### src/rtl/uart_core_param.sv
// Parametrised full-duplex UART: TX accepts one word via valid/ready, but only when idle and without queueing; RX gives a 1-cycle valid pulse and has no buffering.
// TX START waits for the next baud tick; RX reports at the last stop-bit centre. Define UART_LOOPBACK_EN to feed the RX synchroniser from tx_out.
module uart_core_param #(
   parameter int DATA_BITS   = 8,
   parameter int PARITY_MODE = 1,
   parameter int STOP_BITS   = 1,
   parameter int OVERSAMPLE  = 16,
   parameter int DIV_W       = 12,
   parameter logic [DIV_W-1:0] DIV0 = DIV_W'(325),
   parameter logic [DIV_W-1:0] DIV1 = DIV_W'(162),
   parameter logic [DIV_W-1:0] DIV2 = DIV_W'(54),
   parameter logic [DIV_W-1:0] DIV3 = DIV_W'(27)
) (
   input  logic                 Clk,
   input  logic                 reset,
   input  logic [1:0]           baud_sel_in,
   input  logic [DATA_BITS-1:0] tx_data_in,
   input  logic                 tx_valid_in,
   output logic                 tx_ready_out,
   output logic                 tx_out,
   input  logic                 rx_in,
   output logic [DATA_BITS-1:0] rx_data_out,
   output logic                 rx_valid_out,
   output logic                 rx_parity_err_out,
   output logic                 rx_frame_err_out,
   output logic                 rx_busy_out
);
   localparam int TCW = $clog2(STOP_BITS*OVERSAMPLE + 1);
   localparam int BCW = $clog2(DATA_BITS + 1);
   localparam logic [TCW-1:0] T_BIT  = TCW'(OVERSAMPLE - 1);
   localparam logic [TCW-1:0] T_HALF = TCW'(OVERSAMPLE/2 - 1);
   localparam logic [TCW-1:0] T_STOP = TCW'(STOP_BITS*OVERSAMPLE - 1);
   localparam logic [BCW-1:0] B_LAST = BCW'(DATA_BITS - 1);
   localparam logic [BCW-1:0] B_STOP = BCW'(STOP_BITS - 1);
   localparam logic           HAS_PAR = (PARITY_MODE != 0);
   localparam logic [DIV_W-1:0] DIV0_N = (DIV0 == '0) ? DIV_W'(1) : DIV0;

   typedef enum logic [2:0] {S_IDLE, S_START, S_DATA, S_PARITY, S_STOP} state_t;

   function automatic logic f_par(input logic [DATA_BITS-1:0] d);
      return (PARITY_MODE == 2) ? ~^d : ^d;
   endfunction

   state_t                 r_tx_state, r_rx_state;
   logic                   r_tx_pend, r_tx_ready, r_tx_out, r_tx_par;
   logic [DATA_BITS-1:0]   r_tx_word;
   logic [TCW-1:0]         r_tx_tcnt, r_rx_tcnt;
   logic [BCW-1:0]         r_tx_bit, r_rx_bit;
   logic [1:0]             r_sync;
   logic [DATA_BITS-1:0]   r_rx_sh, r_rx_data;
   logic                   r_rx_pbit, r_rx_facc, r_rx_valid, r_rx_perr, r_rx_ferr;
   logic [DIV_W-1:0]       w_div_sel, r_div, r_cnt;
   logic                   w_tick, w_all_idle, w_rx_src, w_rx_line;

   always_comb begin
      w_div_sel = DIV0;
      case (baud_sel_in)
         2'd0: w_div_sel = DIV0;
         2'd1: w_div_sel = DIV1;
         2'd2: w_div_sel = DIV2;
         2'd3: w_div_sel = DIV3;
         default: w_div_sel = DIV0;
      endcase
      if (w_div_sel == '0) w_div_sel = DIV_W'(1);
   end

   // Divisor only follows baud_sel_in between frames so a frame never changes speed.
   assign w_all_idle = (r_tx_state == S_IDLE) && !r_tx_pend && (r_rx_state == S_IDLE);
   assign w_tick     = (r_cnt >= r_div - DIV_W'(1));

   always_ff @(posedge Clk or posedge reset) begin
      if (reset) begin
         r_cnt <= '0;
         r_div <= DIV0_N;
      end else begin
         if (w_all_idle) r_div <= w_div_sel;
         r_cnt <= w_tick ? '0 : r_cnt + DIV_W'(1);
      end
   end

   always_ff @(posedge Clk or posedge reset) begin
      if (reset) begin
         r_tx_state <= S_IDLE;
         r_tx_pend  <= 1'b0;
         r_tx_ready <= 1'b1;
         r_tx_out   <= 1'b1;
         r_tx_word  <= '0;
         r_tx_par   <= 1'b0;
         r_tx_tcnt  <= '0;
         r_tx_bit   <= '0;
      end else begin
         case (r_tx_state)
            S_IDLE: begin
               if (!r_tx_pend) begin
                  if (tx_valid_in && r_tx_ready) begin
                     r_tx_word  <= tx_data_in;
                     r_tx_par   <= f_par(tx_data_in);
                     r_tx_pend  <= 1'b1;
                     r_tx_ready <= 1'b0;
                  end
               end else if (w_tick) begin
                  r_tx_pend  <= 1'b0;
                  r_tx_state <= S_START;
                  r_tx_out   <= 1'b0;
                  r_tx_tcnt  <= '0;
               end
            end
            S_START: if (w_tick) begin
               if (r_tx_tcnt == T_BIT) begin
                  r_tx_state <= S_DATA;
                  r_tx_out   <= r_tx_word[0];
                  r_tx_tcnt  <= '0;
                  r_tx_bit   <= '0;
               end else r_tx_tcnt <= r_tx_tcnt + TCW'(1);
            end
            S_DATA: if (w_tick) begin
               if (r_tx_tcnt == T_BIT) begin
                  r_tx_tcnt <= '0;
                  if (r_tx_bit == B_LAST) begin
                     r_tx_state <= HAS_PAR ? S_PARITY : S_STOP;
                     r_tx_out   <= HAS_PAR ? r_tx_par : 1'b1;
                  end else begin
                     r_tx_bit  <= r_tx_bit + BCW'(1);
                     r_tx_word <= r_tx_word >> 1;
                     r_tx_out  <= r_tx_word[1];
                  end
               end else r_tx_tcnt <= r_tx_tcnt + TCW'(1);
            end
            S_PARITY: if (w_tick) begin
               if (r_tx_tcnt == T_BIT) begin
                  r_tx_state <= S_STOP;
                  r_tx_out   <= 1'b1;
                  r_tx_tcnt  <= '0;
               end else r_tx_tcnt <= r_tx_tcnt + TCW'(1);
            end
            S_STOP: if (w_tick) begin
               if (r_tx_tcnt == T_STOP) begin
                  r_tx_state <= S_IDLE;
                  r_tx_ready <= 1'b1;
               end else r_tx_tcnt <= r_tx_tcnt + TCW'(1);
            end
            default: r_tx_state <= S_IDLE;
         endcase
      end
   end

`ifdef UART_LOOPBACK_EN
   assign w_rx_src = r_tx_out;
`else
   assign w_rx_src = rx_in;
`endif
   assign w_rx_line = r_sync[1];

   always_ff @(posedge Clk or posedge reset) begin
      if (reset) begin
         r_sync     <= 2'b11;
         r_rx_state <= S_IDLE;
         r_rx_tcnt  <= '0;
         r_rx_bit   <= '0;
         r_rx_sh    <= '0;
         r_rx_pbit  <= 1'b0;
         r_rx_facc  <= 1'b0;
         r_rx_data  <= '0;
         r_rx_valid <= 1'b0;
         r_rx_perr  <= 1'b0;
         r_rx_ferr  <= 1'b0;
      end else begin
         r_sync     <= {r_sync[0], w_rx_src};
         r_rx_valid <= 1'b0;
         case (r_rx_state)
            S_IDLE: if (!w_rx_line) begin
               r_rx_state <= S_START;
               r_rx_tcnt  <= '0;
            end
            S_START: if (w_tick) begin
               if (r_rx_tcnt == T_HALF) begin
                  r_rx_state <= w_rx_line ? S_IDLE : S_DATA;
                  r_rx_tcnt  <= '0;
                  r_rx_bit   <= '0;
                  r_rx_facc  <= 1'b0;
               end else r_rx_tcnt <= r_rx_tcnt + TCW'(1);
            end
            S_DATA: if (w_tick) begin
               if (r_rx_tcnt == T_BIT) begin
                  r_rx_tcnt <= '0;
                  r_rx_sh   <= {w_rx_line, r_rx_sh[DATA_BITS-1:1]};
                  if (r_rx_bit == B_LAST) begin
                     r_rx_bit   <= '0;
                     r_rx_state <= HAS_PAR ? S_PARITY : S_STOP;
                  end else r_rx_bit <= r_rx_bit + BCW'(1);
               end else r_rx_tcnt <= r_rx_tcnt + TCW'(1);
            end
            S_PARITY: if (w_tick) begin
               if (r_rx_tcnt == T_BIT) begin
                  r_rx_pbit  <= w_rx_line;
                  r_rx_state <= S_STOP;
                  r_rx_tcnt  <= '0;
               end else r_rx_tcnt <= r_rx_tcnt + TCW'(1);
            end
            // Leave at the last stop-bit centre so an immediately following start edge is caught.
            S_STOP: if (w_tick) begin
               if (r_rx_tcnt == T_BIT) begin
                  r_rx_tcnt <= '0;
                  if (r_rx_bit == B_STOP) begin
                     r_rx_data  <= r_rx_sh;
                     r_rx_perr  <= HAS_PAR && (r_rx_pbit != f_par(r_rx_sh));
                     r_rx_ferr  <= r_rx_facc | ~w_rx_line;
                     r_rx_valid <= 1'b1;
                     r_rx_state <= S_IDLE;
                  end else begin
                     r_rx_facc <= r_rx_facc | ~w_rx_line;
                     r_rx_bit  <= r_rx_bit + BCW'(1);
                  end
               end else r_rx_tcnt <= r_rx_tcnt + TCW'(1);
            end
            default: r_rx_state <= S_IDLE;
         endcase
      end
   end

   assign tx_ready_out      = r_tx_ready;
   assign tx_out            = r_tx_out;
   assign rx_data_out       = r_rx_data;
   assign rx_valid_out      = r_rx_valid;
   assign rx_parity_err_out = r_rx_perr;
   assign rx_frame_err_out  = r_rx_ferr;
   assign rx_busy_out       = (r_rx_state != S_IDLE);

endmodule
### config.mk
export PLATFORM = ihp-sg13g2
export DESIGN_NAME = uart_core_param
export DESIGN_NICKNAME = d
export VERILOG_FILES = /design/src/rtl/uart_core_param.sv
export SDC_FILE = /design/constraint.sdc
export NUM_CORES = 1
export LEC_CHECK = 0
export BUFFER_PORTS_ARGS = -buffer_cell sg13g2_buf_4
export CORE_ASPECT_RATIO = 1.2
export CORE_MARGIN = 25
export CORE_UTILIZATION = 50
export CTS_BUF_LIST = sg13g2_buf_16
export DETAILED_ROUTE_END_ITERATION = 6
export HOLD_SLACK_MARGIN = 0.06
export PLACE_DENSITY_LB_ADDON = 0.08
export SETUP_SLACK_MARGIN = 0.02
export SLEW_MARGIN = 10
export SYNTH_ARGS = -nofsm -noshare
export SYNTH_HDL_FRONTEND = slang
export SYNTH_SLANG_ARGS = --single-unit
### constraint.sdc
create_clock -name Clk -period 4.45 [get_ports Clk]
set_input_delay 0.445 -clock Clk [delete_from_list [all_inputs] [get_ports Clk]]
set_output_delay 0.445 -clock Clk [all_outputs]
set_load 0.005 [all_outputs]
### ihp-sg13g2_excerpts/config.mk
# From ihp-sg13g2/config.mk (excerpt)
# A value set with ?= is a default, which the design's own settings replace.
export DONT_USE_CELLS += \
sg13g2_lgcp_1 \
sg13g2_sighold \
sg13g2_slgcp_1 \
sg13g2_dfrbp_2
export CORE_MARGIN ?= 17.5
export PLACE_DENSITY ?= 0.65
export MIN_ROUTING_LAYER    ?= Metal2
export MAX_ROUTING_LAYER    ?= Metal5
### ihp-sg13g2_excerpts/tech.lef
# From ihp-sg13g2/lef/sg13g2_tech.lef (excerpt)
LAYER Metal2
  TYPE ROUTING ;
  DIRECTION VERTICAL ;
  PITCH 0.48 ;
  WIDTH 0.20 ;
END Metal2
LAYER Metal3
  TYPE ROUTING ;
  DIRECTION HORIZONTAL ;
  PITCH 0.42 ;
  WIDTH 0.20 ;
END Metal3
LAYER Metal4
  TYPE ROUTING ;
  DIRECTION VERTICAL ;
  PITCH 0.48 ;
  WIDTH 0.20 ;
END Metal4
LAYER Metal5
  TYPE ROUTING ;
  DIRECTION HORIZONTAL ;
  PITCH 0.42 ;
  WIDTH 0.20 ;
END Metal5
# From ihp-sg13g2/lef/sg13g2_stdcell.lef (excerpt)
SITE CoreSite
  CLASS CORE ;
  SIZE 0.48 BY 3.78 ;
END CoreSite
### ihp-sg13g2_excerpts/setRC.tcl
# From ihp-sg13g2/setRC.tcl (excerpt)
# kohm/um and pF/um, for estimates until the routed wires are extracted.
set_layer_rc -layer Metal2 -resistance 2.53519E-03 -capacitance 1.69121E-04
set_layer_rc -layer Metal3 -resistance 1.54329E-03 -capacitance 1.82832E-04
set_layer_rc -layer Metal4 -resistance 6.31424E-04 -capacitance 1.66454E-04
set_layer_rc -layer Metal5 -resistance 6.84051E-04 -capacitance 8.57431E-05
set_wire_rc -signal -resistance 2.07259E-03 -capacitance 1.73072E-04
set_wire_rc -clock -resistance 2.48603E-03 -capacitance 1.44812E-04
### ihp-sg13g2_excerpts/cells.lib
/* Excerpt of the cell library that the flow read, with its values unchanged. Cells: for some kinds
   of gate, the type with the most instances after synthesis of the first run. It also covers part
   of the worst setup path after synthesis of the first run. Delay tables are given for some arcs of
   that path, cut to the rows and columns near its slews and loads. Where several tables fit an
   arc's edges, the slowest sets its delay; tables that set no delay on this path are left out.
   Further tables are examples, with their first few index points only. Other cells, attributes and
   tables are omitted. */
/* ihp-sg13g2/lib/sg13g2_stdcell_typ_1p20V_25C.lib */
library (sg13g2_stdcell_typ_1p20V_25C) {
  delay_model : table_lookup;
  capacitive_load_unit (1,pf);
  leakage_power_unit : "1pW";
  time_unit : "1ns";
  voltage_unit : "1V";
  nom_temperature : 25;
  nom_voltage : 1.2;
  operating_conditions (sg13g2_stdcell_typ_1p20V_25C) {
    process : 1;
    temperature : 25;
    voltage : 1.2;
  }
  lu_table_template (TIMING_DELAY_7x7ds1) {
    variable_1 : input_net_transition;
    variable_2 : total_output_net_capacitance;
  }
  power_lut_template (passive_POWER_7x1ds1) {
    variable_1 : input_transition_time;
  }
  cell (sg13g2_a221oi_1) {
    area : 14.5152;
    pin (Y) {
      direction : "output";
      function : "!((A1*A2)+(B1*B2)+C1)";
      timing () {
        related_pin : "C1";
        timing_sense : negative_unate;
        timing_type : combinational;
        when : "(!A1 * !A2 * B1 * !B2)";
        cell_rise (TIMING_DELAY_7x7ds1) {
          index_1 ("0.0186, 0.0966, 0.174");
          index_2 ("0.001, 0.0234, 0.039");
          values ( \
            "0.0608354, 0.227885, 0.341697", \
            "0.0892334, 0.26018, 0.37449", \
            "0.109292, 0.292247, 0.406441" \
          );
        }
      }
    }
    pin (A1) {
      direction : "input";
      capacitance : 0.00296655;
    }
    pin (A2) {
      direction : "input";
      capacitance : 0.00300247;
    }
    pin (B1) {
      direction : "input";
      capacitance : 0.00292453;
    }
    pin (B2) {
      direction : "input";
      capacitance : 0.00302059;
    }
    pin (C1) {
      direction : "input";
      capacitance : 0.0028559;
    }
  }
  cell (sg13g2_buf_8) {
    area : 23.5872;
    pin (X) {
      direction : "output";
      function : "A";
      timing () {
        related_pin : "A";
        timing_sense : positive_unate;
        timing_type : combinational;
        cell_rise (TIMING_DELAY_7x7ds1) {
          index_1 ("0.0186, 0.0966");
          index_2 ("0.001, 0.1872");
          values ( \
            "0.0558704, 0.128711", \
            "0.0936785, 0.167695" \
          );
        }
      }
    }
    pin (A) {
      direction : "input";
      capacitance : 0.00856578;
    }
  }
  cell (sg13g2_dfrbpq_1) {
    area : 48.9888;
    cell_leakage_power : 510.516;
    pin (Q) {
      direction : "output";
      function : "IQ";
    }
    pin (CLK) {
      direction : "input";
      capacitance : 0.00276968;
      internal_power () {
        rise_power (passive_POWER_7x1ds1) {
          index_1 ("0.0186, 0.0966");
          values ( \
            "0.0110468, 0.0106605" \
          );
        }
      }
    }
    pin (D) {
      direction : "input";
      capacitance : 0.00141962;
    }
    pin (RESET_B) {
      direction : "input";
      capacitance : 0.00508666;
    }
    ff (IQ,IQN) {
      clear : "RESET_B'";
      clocked_on : "CLK";
      next_state : "D";
    }
  }
  cell (sg13g2_mux2_1) {
    area : 18.144;
    cell_leakage_power : 246.339;
    pin (X) {
      direction : "output";
      function : "(!S*A0)+(S*A1)";
      timing () {
        related_pin : "S";
        timing_sense : negative_unate;
        timing_type : combinational;
        when : "(A0 * !A1)";
        cell_fall (TIMING_DELAY_7x7ds1) {
          index_1 ("0.0186, 0.0966");
          index_2 ("0.001, 0.0234");
          values ( \
            "0.138607, 0.204684", \
            "0.171992, 0.237997" \
          );
        }
      }
    }
    pin (A0) {
      direction : "input";
      capacitance : 0.00278055;
    }
    pin (A1) {
      direction : "input";
      capacitance : 0.00288461;
    }
    pin (S) {
      direction : "input";
      capacitance : 0.00505031;
    }
  }
  cell (sg13g2_nand3b_1) {
    area : 12.7008;
    pin (Y) {
      direction : "output";
      function : "!(!A_N*B*C)";
      timing () {
        related_pin : "C";
        timing_sense : negative_unate;
        timing_type : combinational;
        cell_fall (TIMING_DELAY_7x7ds1) {
          index_1 ("0.0186, 0.0966, 0.174");
          index_2 ("0.001, 0.0234, 0.039");
          values ( \
            "0.0602347, 0.196311, 0.289526", \
            "0.0852217, 0.226951, 0.320666", \
            "0.10193, 0.253028, 0.347963" \
          );
        }
      }
    }
    pin (A_N) {
      direction : "input";
      capacitance : 0.00222256;
    }
    pin (B) {
      direction : "input";
      capacitance : 0.00297309;
    }
    pin (C) {
      direction : "input";
      capacitance : 0.00298984;
    }
  }
  cell (sg13g2_o21ai_1) {
    area : 9.072;
    cell_leakage_power : 126.64;
    pin (Y) {
      direction : "output";
      function : "!((A1+A2)*B1)";
    }
    pin (A1) {
      direction : "input";
      capacitance : 0.00337155;
    }
    pin (A2) {
      direction : "input";
      capacitance : 0.0033406;
    }
    pin (B1) {
      direction : "input";
      capacitance : 0.00320963;
    }
  }
  cell (sg13g2_or3_1) {
    area : 12.7008;
    pin (X) {
      direction : "output";
      function : "(A+B+C)";
      timing () {
        related_pin : "B";
        timing_sense : positive_unate;
        timing_type : combinational;
        cell_fall (TIMING_DELAY_7x7ds1) {
          index_1 ("0.0186, 0.0966, 0.174");
          index_2 ("0.001, 0.0234");
          values ( \
            "0.128107, 0.203094", \
            "0.156272, 0.231527", \
            "0.177169, 0.254006" \
          );
        }
      }
    }
    pin (A) {
      direction : "input";
      capacitance : 0.00259423;
    }
    pin (B) {
      direction : "input";
      capacitance : 0.00252763;
    }
    pin (C) {
      direction : "input";
      capacitance : 0.00240308;
    }
  }
}
## Word level (Yosys, flattened, before mapping)

Cells that the tools add are included.

- Register bits: 83
- Bits of input ports: 14
- Output and inout port bits: 14

- Add/subtract/negate cells: 6
- Magnitude comparators: 1
- Eq/ne operators: 46
- Mux-type cells: 88
- Bitwise logic cells: 3
- Reductions and logical operators: 36

Operator list:

| cell | count |
|---|---|
| 3-bit two-way mux | 22 |
| 5-bit two-way mux | 11 |
| 4-bit two-way mux | 13 |
| 2-bit != test, second input constant | 26 |
| 12-bit one-hot mux with 4 select lines | 1 |
| 8-bit two-way mux | 5 |
| 3-bit one-hot mux with 5 select lines | 2 |
| 5-bit one-hot mux with 3 select lines | 2 |
| 12-bit two-way mux | 2 |
| 6-bit AND reduction | 4 |
| 1-bit two-way mux | 23 |
| 11-bit AND reduction | 2 |
| 8-bit one-hot mux with 2 select lines | 1 |
| 8-bit XOR reduction | 2 |
| 12-bit by 1-bit adder with 12-bit output, second input constant | 1 |
| 3-bit by 2-bit equality test with 1-bit output, second input constant | 4 |
| 12-bit >= comparator | 1 |
| 12-bit logical NOT | 1 |
| 4-bit one-hot mux with 3 select lines | 1 |
| 3-bit nonzero test | 4 |
| 12-bit by 1-bit subtractor with 12-bit output, second input constant | 1 |
| 5-bit by 1-bit adder with 5-bit output, second input constant | 2 |
| 5-bit by 4-bit equality test with 1-bit output, second input constant | 2 |
| 3-bit AND reduction | 3 |
| other kinds (27) | 44 |

## Logic depth before layout (Yosys ltp)

Gate-level depths: netlist of the first run.

- Word-level depth: 6
- Mapped depth: 12

## Worst setup path before layout of the first run

No wires, ideal clock.

- Kind: register to register
- From: reg r_div[0]
- To: reg r_rx_data[1] (netlist: rx_data_out[1])
- Data arrival time: 1604 ps
- Required time: 4328 ps
- Path slack: 2724 ps
- Cell stages (with the launch flop): 13
- Clock period less this slack: 1726 ps
- Cells stage by stage: dfrbpq_1 -> nand3b_1 -> buf_4 -> or3_1 -> a221oi_1 -> nand4_1 -> a221oi_1 -> buf_2 -> or2_1 -> buf_8 -> and4_2 -> buf_8 -> mux2_1

- Cells in the longest elaborated chain, start to end: 3

Ends and longest elaborated chain:

| element | RTL line | source |
|---|---|---|
| start, declared | 52 | `logic [DIV_W-1:0] w_div_sel, r_div, r_cnt;` |
| start signal, assigned | 76 | `if (w_all_idle) r_div <= w_div_sel;` |
| 12-bit by 1-bit subtractor with 12-bit output | 69 | `assign w_tick = (r_cnt >= r_div - DIV_W'(1));` |
| 12-bit >= comparator | 69 |  |
| 4-bit AND reduction (no source line) | - |  |
| end signal, assigned | 205 | `r_rx_data <= r_rx_sh;` |
| end, declared | 50 | `logic [DATA_BITS-1:0] r_rx_sh, r_rx_data;` |

No other way between the ends.
A chain may end at the register's enable or synchronous reset.

## Worst setup path in the final report of the first run

- From: reg r_div[2]
- To: reg r_tx_word[0]

- Cells in the longest elaborated chain, start to end: 4

Ends and longest elaborated chain:

| element | RTL line | source |
|---|---|---|
| 12-bit by 1-bit subtractor with 12-bit output | 69 |  |
| 12-bit >= comparator | 69 |  |
| 2-bit != test (no source line) | - |  |
| 6-bit AND reduction (no source line) | - |  |
| end signal, assigned | 96 | `r_tx_word <= tx_data_in;` |
| end signal, assigned | 124 | `r_tx_word <= r_tx_word >> 1;` |
| end, declared | 46 | `logic [DATA_BITS-1:0] r_tx_word;` |

No other way between the ends.

## Cells and area after synthesis of the first run, for the excerpt's cell types

Instances and area:

| library cell | count | area of all instances (sq um) |
|---|---|---|
| dfrbpq_1 | 79 | 3870.1 |
| o21ai_1 | 47 | 426.4 |
| mux2_1 | 37 | 671.3 |
| a221oi_1 | 9 | 130.6 |
| nand3b_1 | 5 | 63.5 |
| buf_8 | 4 | 94.3 |
| or3_1 | 4 | 50.8 |
| types not in the excerpt (23) | 287 | 2603.4 |
| total | 472 | 7910.6 |

## Cell delays on the worst setup path before layout of the first run

No wires, ideal clock.

- Kind: register to register
- Launch clock arrival: 0.0000 ns

Arcs:

| library cell | timing arc | transitions | input slew (ns) | fanout | output load (pF) | arc delay (ns) | output arrival (ns) |
|---|---|---|---|---|---|---|---|
| dfrbpq_1 | CLK->Q | rise->rise | 0.0000 | 5 | 0.0149 | 0.1877 | 0.1877 |
| nand3b_1 | C->Y | rise->fall | 0.0704 | 1 | 0.0036 | 0.0927 | 0.2804 |
| buf_4 | A->X | fall->fall | 0.0618 | 10 | 0.0302 | 0.1036 | 0.3840 |
| or3_1 | B->X | fall->fall | 0.0389 | 2 | 0.0060 | 0.1523 | 0.5363 |
| a221oi_1 | A1->Y | fall->rise | 0.0435 | 1 | 0.0031 | 0.1348 | 0.6711 |
| nand4_1 | B->Y | rise->fall | 0.1094 | 1 | 0.0028 | 0.1149 | 0.7860 |
| a221oi_1 | C1->Y | fall->rise | 0.0788 | 1 | 0.0027 | 0.0954 | 0.8814 |
| buf_2 | A->X | rise->rise | 0.1054 | 6 | 0.0216 | 0.1284 | 1.0098 |
| or2_1 | A->X | rise->rise | 0.0576 | 1 | 0.0087 | 0.0977 | 1.1075 |
| buf_8 | A->X | rise->rise | 0.0467 | 6 | 0.0231 | 0.0782 | 1.1857 |
| and4_2 | A->X | rise->rise | 0.0263 | 2 | 0.0138 | 0.1732 | 1.3590 |
| buf_8 | A->X | rise->rise | 0.0646 | 10 | 0.0473 | 0.0965 | 1.4554 |
| mux2_1 | S->X | rise->fall | 0.0386 | 1 | 0.0014 | 0.1484 | 1.6038 |

- Data arrival time: 1.6038 ns
- Required time: 4.3281 ns
- Path slack: 2.7242 ns

==> flow_summary.ini, run 1 <==
[outcome]
run_status = finished, violations left
failing_checks = max-fanout violations

[setup_path]
crit_path_end_kind = flop
cpMaxStageDelayCell = sg13g2_o21ai_1
cp_common_cell = sg13g2_o21ai_1
timing.critical_path.required_ns = 4.54
count_of_buffer_and_inverter_cells_on_the_critical_path = 1
cp_data_arrival_time_ns = 2.63
critical_path.max_fanout = 8
crit_path_start = r_div[2]
path_class = flop to flop
start_kind = flop
critical_path_cell_by_cell = nand3b_1, buf_1, o21ai_1, a21o_1, nand4_1, a221oi_1, o21ai_1, o21ai_1, mux2_1
worst_r2r_startpoint = r_div[2]
timing.critical_path.max_delay_family = compound AO/OA/AOI/OAI gates
slowest_delay_ns = 0.51

[pwr]
power.ir.vdd_worst_mv = 3.083
power.leakage_nw = 473.5
total_power_mw = 1.801
powerDensity_mw_per_mm2 = 201.1

[clock_network]
tritoncts = done
post_cts.resized_instances = 0
insertion_delay_ns = 0.22
cts-hold-fix-buffers = 0
clock_sinks = 79
tritoncts.num_buffers = 17
clkTransAtPathRegs_ns = 0.02
postCtsSetupBuffers = 0
htree_num_levels = 4
ctsLongestPathBuffers = 2
cts_root_buf = sg13g2_buf_16

[detailed_routing]
dr_total_vias = 3342
drtIter0Drc = 198
detail_route.drc_violations = 0
drtPass1Iterations = 4
routed_wl_mm = 12.40
routed_wire_length_per_instance_um = 24.11
route.detailed.vias_per_inst = 6.502
antenna_left = 0

[final_layout]
final_layout_size_suffix_gt1_share_pct = 9.144
mostFrequentLayoutCell = sg13g2_dfrbpq_1
area.growth.synth_to_final_pct = 13.21
multi_input_area_mm2 = 0.003556
filler_cell_count = 803
sequential_cell_area_mm2 = 0.003870
finish.net_count = 529
antennaDiodeCount = 0
layout_common_cells = sg13g2_dfrbpq_1, sg13g2_o21ai_1, sg13g2_nor2_1, sg13g2_mux2_1, sg13g2_nand2_1

[min_path]
worstHoldStart = r_sync[0]
min-delay-path-class = flop to flop

[global_route]
grt_max_degree = 17
globalRouteTotalUtil_pct = 5.757
global_route.peak_usage_layer = Metal2
first_pass_grt_wire_length_mm = 20.75
metal4_routing_resource_usage_after_global_routing_pct = 0.04264
grt_antenna_before_repair = 0
grt_ovf = 0
number_of_global_route_vias_before_repair = 3419
metal2_usage_pct = 15.12
grtUsagemetal3_pct = 8.488

[sta]
period_needed_ns = 2.542
worst_pin_slew_ns = 0.5985
maxSlewViolCount = 0
timing.final.crit_share_pct = 57.13
fmaxAchievable_mhz = 393.3
timing.final.hold_violations = 0
timing.setup.tns_ns = 0
max_slew_margin_pct = 76.13
finalSetupViolations = 0
drv_fanout = 1
unrepaired_setup_endpoints_after_global_routing = no
worst_clock_skew_ns = 0.009033

[die]
top_level_ports = 28
floorplan.die.width_um = 164.8
vertical_die_dimension_um = 187.8
nWellTaps = 0
start_util_pct = 50.89
placeableCoreArea_mm2 = 0.01555
design.die.area_mm2 = 0.03095
num_rows = 36

[synthesis]
yosys.area_share.simple_pct = 19.47
synth_compound_area_share_pct = 11.86
synth_fp_nets = 486
post_synth_xor_area_fraction_pct = 5.138
synth_comb_area_leader = simple AND/OR/NAND/NOR gates
number_of_warnings_printed_during_yosys_synthesis = 1
yosys.cell_types.count = 30
synthesis.area_per_instance_um2 = 16.76
synth.ff_latch_count = 79
post_synth_instance_area_mm2 = 0.007911
post_synth_mux_area_share_pct = 8.486
syn_inst = 472
synth_sequential_area_ratio_pct = 48.92

[job]
timing.max_cap.violations = 0

[placed_design]
post-dp-hpwl_mm = 9.363
port-buffer-count = 27
weighted_congestion_at_the_end_of_routability_driven_global_placement = 0.4535
-- worst register-to-register path, delay by kind of cell, from the launching register on --
family | cells | stage delay (ns)
DFF | 1 | 0.22
muxes | 1 | 0.26
and+or+nand+nor | 2 | 0.31
AOI/OAI and AO/OA | 5 | 1.48
buffers and inverters | 1 | 0.16
-- final cells by class --
cell class / instances / share of cell area [%]
Clock buffer: 17 / 8.610
Clock inverter: 1 / 0.06078
Inverter: 29 / 1.763
Multi-Input combinational cell: 333 / 39.71
Sequential cell: 79 / 43.21
Timing Repair Buffer: 55 / 6.645
-- final timing paths --
kind                       slack [ns]  cells past startpoint      endpoint
max                              1.91                      9  r_tx_word[0]
min                              0.19                      0     r_sync[1]
max in group asynchronous        2.93                      7   r_tx_bit[1]
min in group asynchronous        0.51                      2      r_cnt[4]
min reg2reg                      0.19                      0     r_sync[1]
max reg2reg                      1.91                      9  r_tx_word[0]
-- metrics by stage --
stage               hold WS (ns)  util, %  cell area (µm²)  cells  setup slack (ns)
floorplan                 0.1836        -             7911    472             2.426
global placement          0.1847    52.61             8179    496             2.021
detailed placement        0.1863    52.61             8179    496             1.901
CTS                       0.1931    57.61             8956    514             1.880
global route              0.1973    57.61             8956    514             1.589
finish                    0.1916    57.61             8956    514             1.908
-- registers in the layout (all words and copies together) (netlist names), 3 cells and up --
register,cells
r_rx_sh,8
r_rx_state,3
r_tx_word,8
r_cnt,12
r_tx_state,3
r_rx_bit,4
r_div,8
r_rx_tcnt,5
r_tx_bit,4
rx_data_out,8
r_tx_tcnt,5
-- cell families (layout without fill, tap and decap cells) --
kind of cell | after synthesis | in the layout
xor gates and xnor gates | 28 | 28
AOI/OAI and AO/OA | 94 | 94
buffers and inverters | 60 | 102
muxes | 37 | 37
and+or+nand+nor | 174 | 174
DFF | 79 | 79
-- report_power, final --
group / switching (mW) / total [mW] / internal, mW
clock: 0.226 / 0.777 / 0.551
combinational: 0.0381 / 0.0631 / 0.0250
sequential: 0.00414 / 0.961 / 0.956
-- metal layers --
layer	wire [µm]	share of wire, %
Metal2	6871	55
Metal3	5192	42
Metal4	332	2.7
Metal5	0	0
-- synthesized netlist by cell type --
cell type / number / area [µm²]
sg13g2_a22oi_1: 6 / 65.09
sg13g2_a221oi_1: 9 / 130.6
sg13g2_nor2_2: 2 / 21.77
sg13g2_nand2b_1: 10 / 90.72
sg13g2_mux2_1: 37 / 671.3
sg13g2_buf_8: 4 / 94.35
sg13g2_or4_1: 1 / 14.52
sg13g2_nand3b_1: 5 / 63.50
sg13g2_a21oi_1: 25 / 226.8
sg13g2_a21o_1: 7 / 88.91
sg13g2_and3_1: 4 / 50.80
sg13g2_nor4_1: 4 / 43.55
sg13g2_nand3_1: 16 / 145.2
sg13g2_o21ai_1: 47 / 426.4
sg13g2_nand2_1: 36 / 261.3
sg13g2_and2_1: 15 / 136.1
sg13g2_nand4_1: 13 / 141.5
sg13g2_or2_1: 6 / 54.43
sg13g2_nor2b_1: 8 / 72.58
sg13g2_buf_2: 4 / 36.29
sg13g2_dfrbpq_1: 79 / 3870
sg13g2_nor3_1: 12 / 108.9
sg13g2_xor2_1: 10 / 145.2
sg13g2_nor2_1: 37 / 268.5
sg13g2_xnor2_1: 18 / 261.3
sg13g2_and4_2: 1 / 16.33
sg13g2_inv_1: 29 / 157.9
sg13g2_buf_4: 4 / 58.06
sg13g2_buf_1: 19 / 137.9
sg13g2_or3_1: 4 / 50.80
No activity file was read; power rests on OpenSTA's default activity.
==> run 2, diff against run 1 <==
==> constraint.sdc (replaced) <==
create_clock -name Clk -period 2.6 [get_ports Clk]
set_input_delay 0.26 -clock Clk [delete_from_list [all_inputs] [get_ports Clk]]
set_output_delay 0.26 -clock Clk [all_outputs]
set_load 0.005 [all_outputs]
==> flow_summary.ini, run 2 (same netlist as run 1, synthesis figures left out) <==
[setup_path]
path_class = flop to flop
start_kind = flop
cp_data_arrival_time_ns = 2.32
timing.critical_path.required_ns = 2.69
critical_path.max_fanout = 8
crit_path_end_kind = flop

[die]
vertical_die_dimension_um = 187.8
nWellTaps = 0
num_rows = 36
top_level_ports = 28
placeableCoreArea_mm2 = 0.01555
floorplan.die.width_um = 164.8
start_util_pct = 50.89
design.die.area_mm2 = 0.03095

[global_route]
first_pass_grt_wire_length_mm = 20.01
globalRouteTotalUtil_pct = 5.563
grt_antenna_before_repair = 0
grt_ovf = 0
number_of_global_route_vias_before_repair = 3366
grt_max_degree = 17

[placed_design]
port-buffer-count = 27
place.detailed.instances = 499
weighted_congestion_at_the_end_of_routability_driven_global_placement = 0.4647
post-dp-hpwl_mm = 9.326

[sta]
period_needed_ns = 2.227
finalSetupViolations = 0
fmaxAchievable_mhz = 449.0
max_slew_margin_pct = 79.83
worst_clock_skew_ns = 0.004977
maxSlewViolCount = 0
worst_pin_slew_ns = 0.5058
hold_ws_ns = 0.1687
unrepaired_setup_endpoints_after_global_routing = no
timing.final.crit_share_pct = 85.66
timing.final.hold_violations = 0
timing.setup.tns_ns = 0
drv_fanout = 1

[detailed_routing]
drtIter0Drc = 211
routed_wl_mm = 12.28
drtPass1Iterations = 4
routed_wire_length_per_instance_um = 23.75
antenna_left = 0
dr_total_vias = 3352
route.detailed.vias_per_inst = 6.484
detail_route.drc_violations = 0

[clock_network]
clock_sinks = 79
cts-hold-fix-buffers = 0
cts_root_buf = sg13g2_buf_16
post_cts.resized_instances = 0
postCtsSetupBuffers = 0
insertion_delay_ns = 0.21
tritoncts.num_buffers = 17
ctsLongestPathBuffers = 2
clkTransAtPathRegs_ns = 0.02
tritoncts = done
htree_num_levels = 4

[pwr]
power.ir.vdd_worst_mv = 4.036
power.leakage_nw = 470.3
powerDensity_mw_per_mm2 = 343.2

[final_layout]
mostFrequentLayoutCell = sg13g2_dfrbpq_1
area.growth.synth_to_final_pct = 13.51
largest_register = r_cnt
finish.net_count = 532
final_layout_size_suffix_gt1_share_pct = 9.284
antennaDiodeCount = 0
layout_common_cells = sg13g2_dfrbpq_1, sg13g2_o21ai_1, sg13g2_nor2_1, sg13g2_mux2_1, sg13g2_nand2_1
layout.cells.non_filler = 517
largest_register_ff_count = 12

[outcome]
run_status = finished, violations left
failing_checks = max-fanout violations

[min_path]
min-delay-path-class = input pin to flop

[job]
timing.max_cap.violations = 0
[run 2: area by class of cell]
| cell class | instances | area, µm² |
|---|---|---|
| sequential | 79 | 3870 |
| inverter | 29 | 157.9 |
| fill | 812 | 6566 |
| clock buffer | 17 | 771.1 |
| multi-input combinational | 333 | 3556 |
| timing repair buffer | 58 | 618.7 |
| clock inverter | 1 | 5.443 |
[run 2: final timing paths]
check	startpoint	to	slack [ns]	cells after the start
setup / recovery	r_div[2]	rx_data_out[6]	0.37	10
hold / removal	rx_in	r_sync[0]	0.17	2
setup reg to reg	r_div[2]	rx_data_out[6]	0.37	10
hold reg to reg	r_sync[0]	r_sync[1]	0.19	0
max in group asynchronous	reset	r_tx_pend	1.53	5
min in group asynchronous	reset	r_rx_bit[0]	0.34	2
[run 2: power by group]
part           internal [mW]  total [mW]  switching, mW
clock network          0.943        1.33          0.388
logic                 0.0425       0.107         0.0644
registers               1.64        1.64        0.00698
total                   2.62        3.08          0.459
[run 2: per-layer routing]
| metal | GRT usage [%] | wire length [µm] | up-vias |
|---|---|---|---|
| Metal4 | 0.2132 | 457 | 0 |
| Metal5 | 0 | 0 | - |
| Metal2 | 13.79 | 6523 | 1496 |
| Metal3 | 8.730 | 5299 | 77 |
| Metal1 | - | - | 1779 |
[run 2: stage by stage]
step	total power [mW]	instance area (µm²)	utilization [%]	setup slack, ns
4_1_cts	3.102	8979	57.76	0.3653
3_5_place_dp	1.764	8203	52.77	0.3975
3_3_place_gp	1.762	8203	52.77	0.4974
6_report	3.082	8979	57.76	0.3728
5_1_grt	3.158	8979	57.76	0.1372
2_1_floorplan	1.727	7911	-	0.7609
[run 2: worst max-delay path, stage by stage, from the launching register on]
cell             delay, ns
sg13g2_dfrbpq_1       0.21
sg13g2_nand3b_1       0.26
sg13g2_buf_1          0.16
sg13g2_nor3_1         0.24
sg13g2_a221oi_1       0.09
sg13g2_a221oi_1       0.11
sg13g2_a21o_1         0.21
sg13g2_or2_1          0.18
sg13g2_and4_2         0.23
sg13g2_buf_1          0.21
sg13g2_mux2_1         0.21
==> run 3, diff against run 2 <==
--- a/config.mk
+++ b/config.mk
@@ -8,11 +8,13 @@
 export BUFFER_PORTS_ARGS = -buffer_cell sg13g2_buf_4
 export CORE_ASPECT_RATIO = 1.2
 export CORE_MARGIN = 25
-export CORE_UTILIZATION = 50
+export CORE_UTILIZATION = 40
 export CTS_BUF_LIST = sg13g2_buf_16
+export CTS_CLUSTER_SIZE = 7
 export DETAILED_ROUTE_END_ITERATION = 6
 export HOLD_SLACK_MARGIN = 0.06
 export PLACE_DENSITY_LB_ADDON = 0.08
+export RECOVER_POWER = 50
 export SETUP_SLACK_MARGIN = 0.02
 export SLEW_MARGIN = 10
 export SYNTH_ARGS = -nofsm -noshare
==> flow_summary.ini, run 3 (same netlist as run 1, synthesis figures left out) <==
[final_layout]
area.growth.synth_to_final_pct = 13.49
layout_common_cells = sg13g2_dfrbpq_1, sg13g2_o21ai_1, sg13g2_nor2_1, sg13g2_mux2_1, sg13g2_nand2_1
finish.net_count = 532
stdcell_area_mm2 = 0.008978
antennaDiodeCount = 0
mostFrequentLayoutCell = sg13g2_dfrbpq_1
largest_register = r_cnt
largest_register_ff_count = 12
final_layout_size_suffix_gt1_share_pct = 6.190
filler_cell_count = 1130

[clock_network]
insertion_delay_ns = 0.21
post_cts.resized_instances = 0
tritoncts = done
clkTransAtPathRegs_ns = 0.02
ctsLongestPathBuffers = 2
cts_root_buf = sg13g2_buf_16
postCtsSetupBuffers = 0
cts-hold-fix-buffers = 0
htree_num_levels = 4
tritoncts.num_buffers = 17
clock_sinks = 79

[sta]
timing.setup.tns_ns = 0
worst_pin_slew_ns = 0.5200
drv_fanout = 1
maxSlewViolCount = 0
timing.final.hold_violations = 0
unrepaired_setup_endpoints_after_global_routing = no
worst_clock_skew_ns = 0.005475
timing.final.crit_share_pct = 84.39
max_slew_margin_pct = 79.26
finalSetupViolations = 0
period_needed_ns = 2.194
fmaxAchievable_mhz = 455.7

[die]
floorplan.die.width_um = 178.4
vertical_die_dimension_um = 204.1
start_util_pct = 40.98
nWellTaps = 0
num_rows = 40
placeableCoreArea_mm2 = 0.01931
design.die.area_mm2 = 0.03640
top_level_ports = 28

[detailed_routing]
top_signal_layer_used = Metal4
wl_metal2_mm = 6.728
routed-wl-metal3_mm = 5.586
antenna_left = 0
routed-wl-metal4_um = 219
detail_route.drc_violations = 0
dr_total_vias = 3334
drtIter0Drc = 159
route.detailed.vias_per_inst = 6.449
routed_wl_mm = 12.53
routed_wire_length_per_instance_um = 24.24
drtPass1Iterations = 4

[global_route]
grt_max_degree = 17
grt_antenna_before_repair = 0
grt_ovf = 0
globalRouteTotalUtil_pct = 4.984
first_pass_grt_wire_length_mm = 20.88
number_of_global_route_vias_before_repair = 3440

[pwr]
powerDensity_mw_per_mm2 = 343.0
power.ir.vdd_worst_mv = 4.561
total_power_mw = 3.079
power.leakage_nw = 697.1

[setup_path]
cpMaxStageDelayCell = sg13g2_nor3_1
start_kind = flop
slowest_delay_ns = 0.30
timing.critical_path.required_ns = 2.70
crit_path_end_kind = flop
critical_path_cell_by_cell = nand3b_1, nor3_1, a221oi_1, a221oi_1, a21o_1, or2_1, buf_1, buf_1, nand4_1, mux2_1
cp_data_arrival_time_ns = 2.29
path_class = flop to flop
critical_path.max_fanout = 8

[placed_design]
dpl_cell_area_mm2 = 0.008205
post-dp-hpwl_mm = 9.578
port-buffer-count = 27
weighted_congestion_at_the_end_of_routability_driven_global_placement = 0.5224

[min_path]
min-delay-path-class = flop to flop

[job]
timing.max_cap.violations = 0

[outcome]
run_status = finished, violations left
failing_checks = max-fanout violations
==> run 3: worst max-delay path, delay by kind of cell (launching register included) <==
family / cells / cell delay (ns)
and+or+nand+nor: 4 / 0.89
AOI/OAI and AO/OA: 3 / 0.44
buffers and inverters: 2 / 0.36
DFF: 1 / 0.22
muxes: 1 / 0.18
==> run 3: path summary, 6_finish.rpt <==
| path | start | endpoint | slack (ns) | cells past startpoint |
|---|---|---|---|---|
| max | r_div[0] | r_rx_tcnt[3] | 0.41 | 10 |
| min | r_sync[0] | r_sync[1] | 0.19 | 0 |
| max reg2reg | r_div[0] | r_rx_tcnt[3] | 0.41 | 10 |
| min reg2reg | r_sync[0] | r_sync[1] | 0.19 | 0 |
| max in group asynchronous | reset | r_rx_tcnt[0] | 1.31 | 5 |
| min in group asynchronous | reset | r_cnt[8] | 0.53 | 2 |
==> run 3: layout make-up <==
class                   count  area [µm²]  area share, %
flip-flops and latches     79        3870          43.11
multi-input cells         333        3556          39.61
clock buffers              17       771.1          8.589
repair buffers             58       616.9          6.871
inverters                  29       157.9          1.758
clock inverters             1       5.443        0.06063
==> run 3: where the power goes <==
group / internal (mW) / switching [mW]
logic: 0.0422 / 0.0610
clock network: 0.942 / 0.387
registers: 1.64 / 0.00968
total: 2.62 / 0.457
==> run 3: stage by stage <==
stage               util (%)  std cells  hold slack, ns  setup slack [ns]
CTS                    46.52        517          0.1496            0.3997
floorplan                  -        472          0.1836            0.7609
finish                 46.50        517          0.1928            0.4058
detailed placement     42.50        499          0.1881            0.4158
global placement       42.50        499          0.1867            0.4941
global route           46.50        517          0.1977            0.1728
==> run 3: layer usage <==
layer | GRT usage, % | up-vias
Metal3 | 7.795 | 36
Metal2 | 12.49 | 1516
Metal4 | 0.1349 | 0
Metal5 | 0 | -
Metal1 | - | 1782
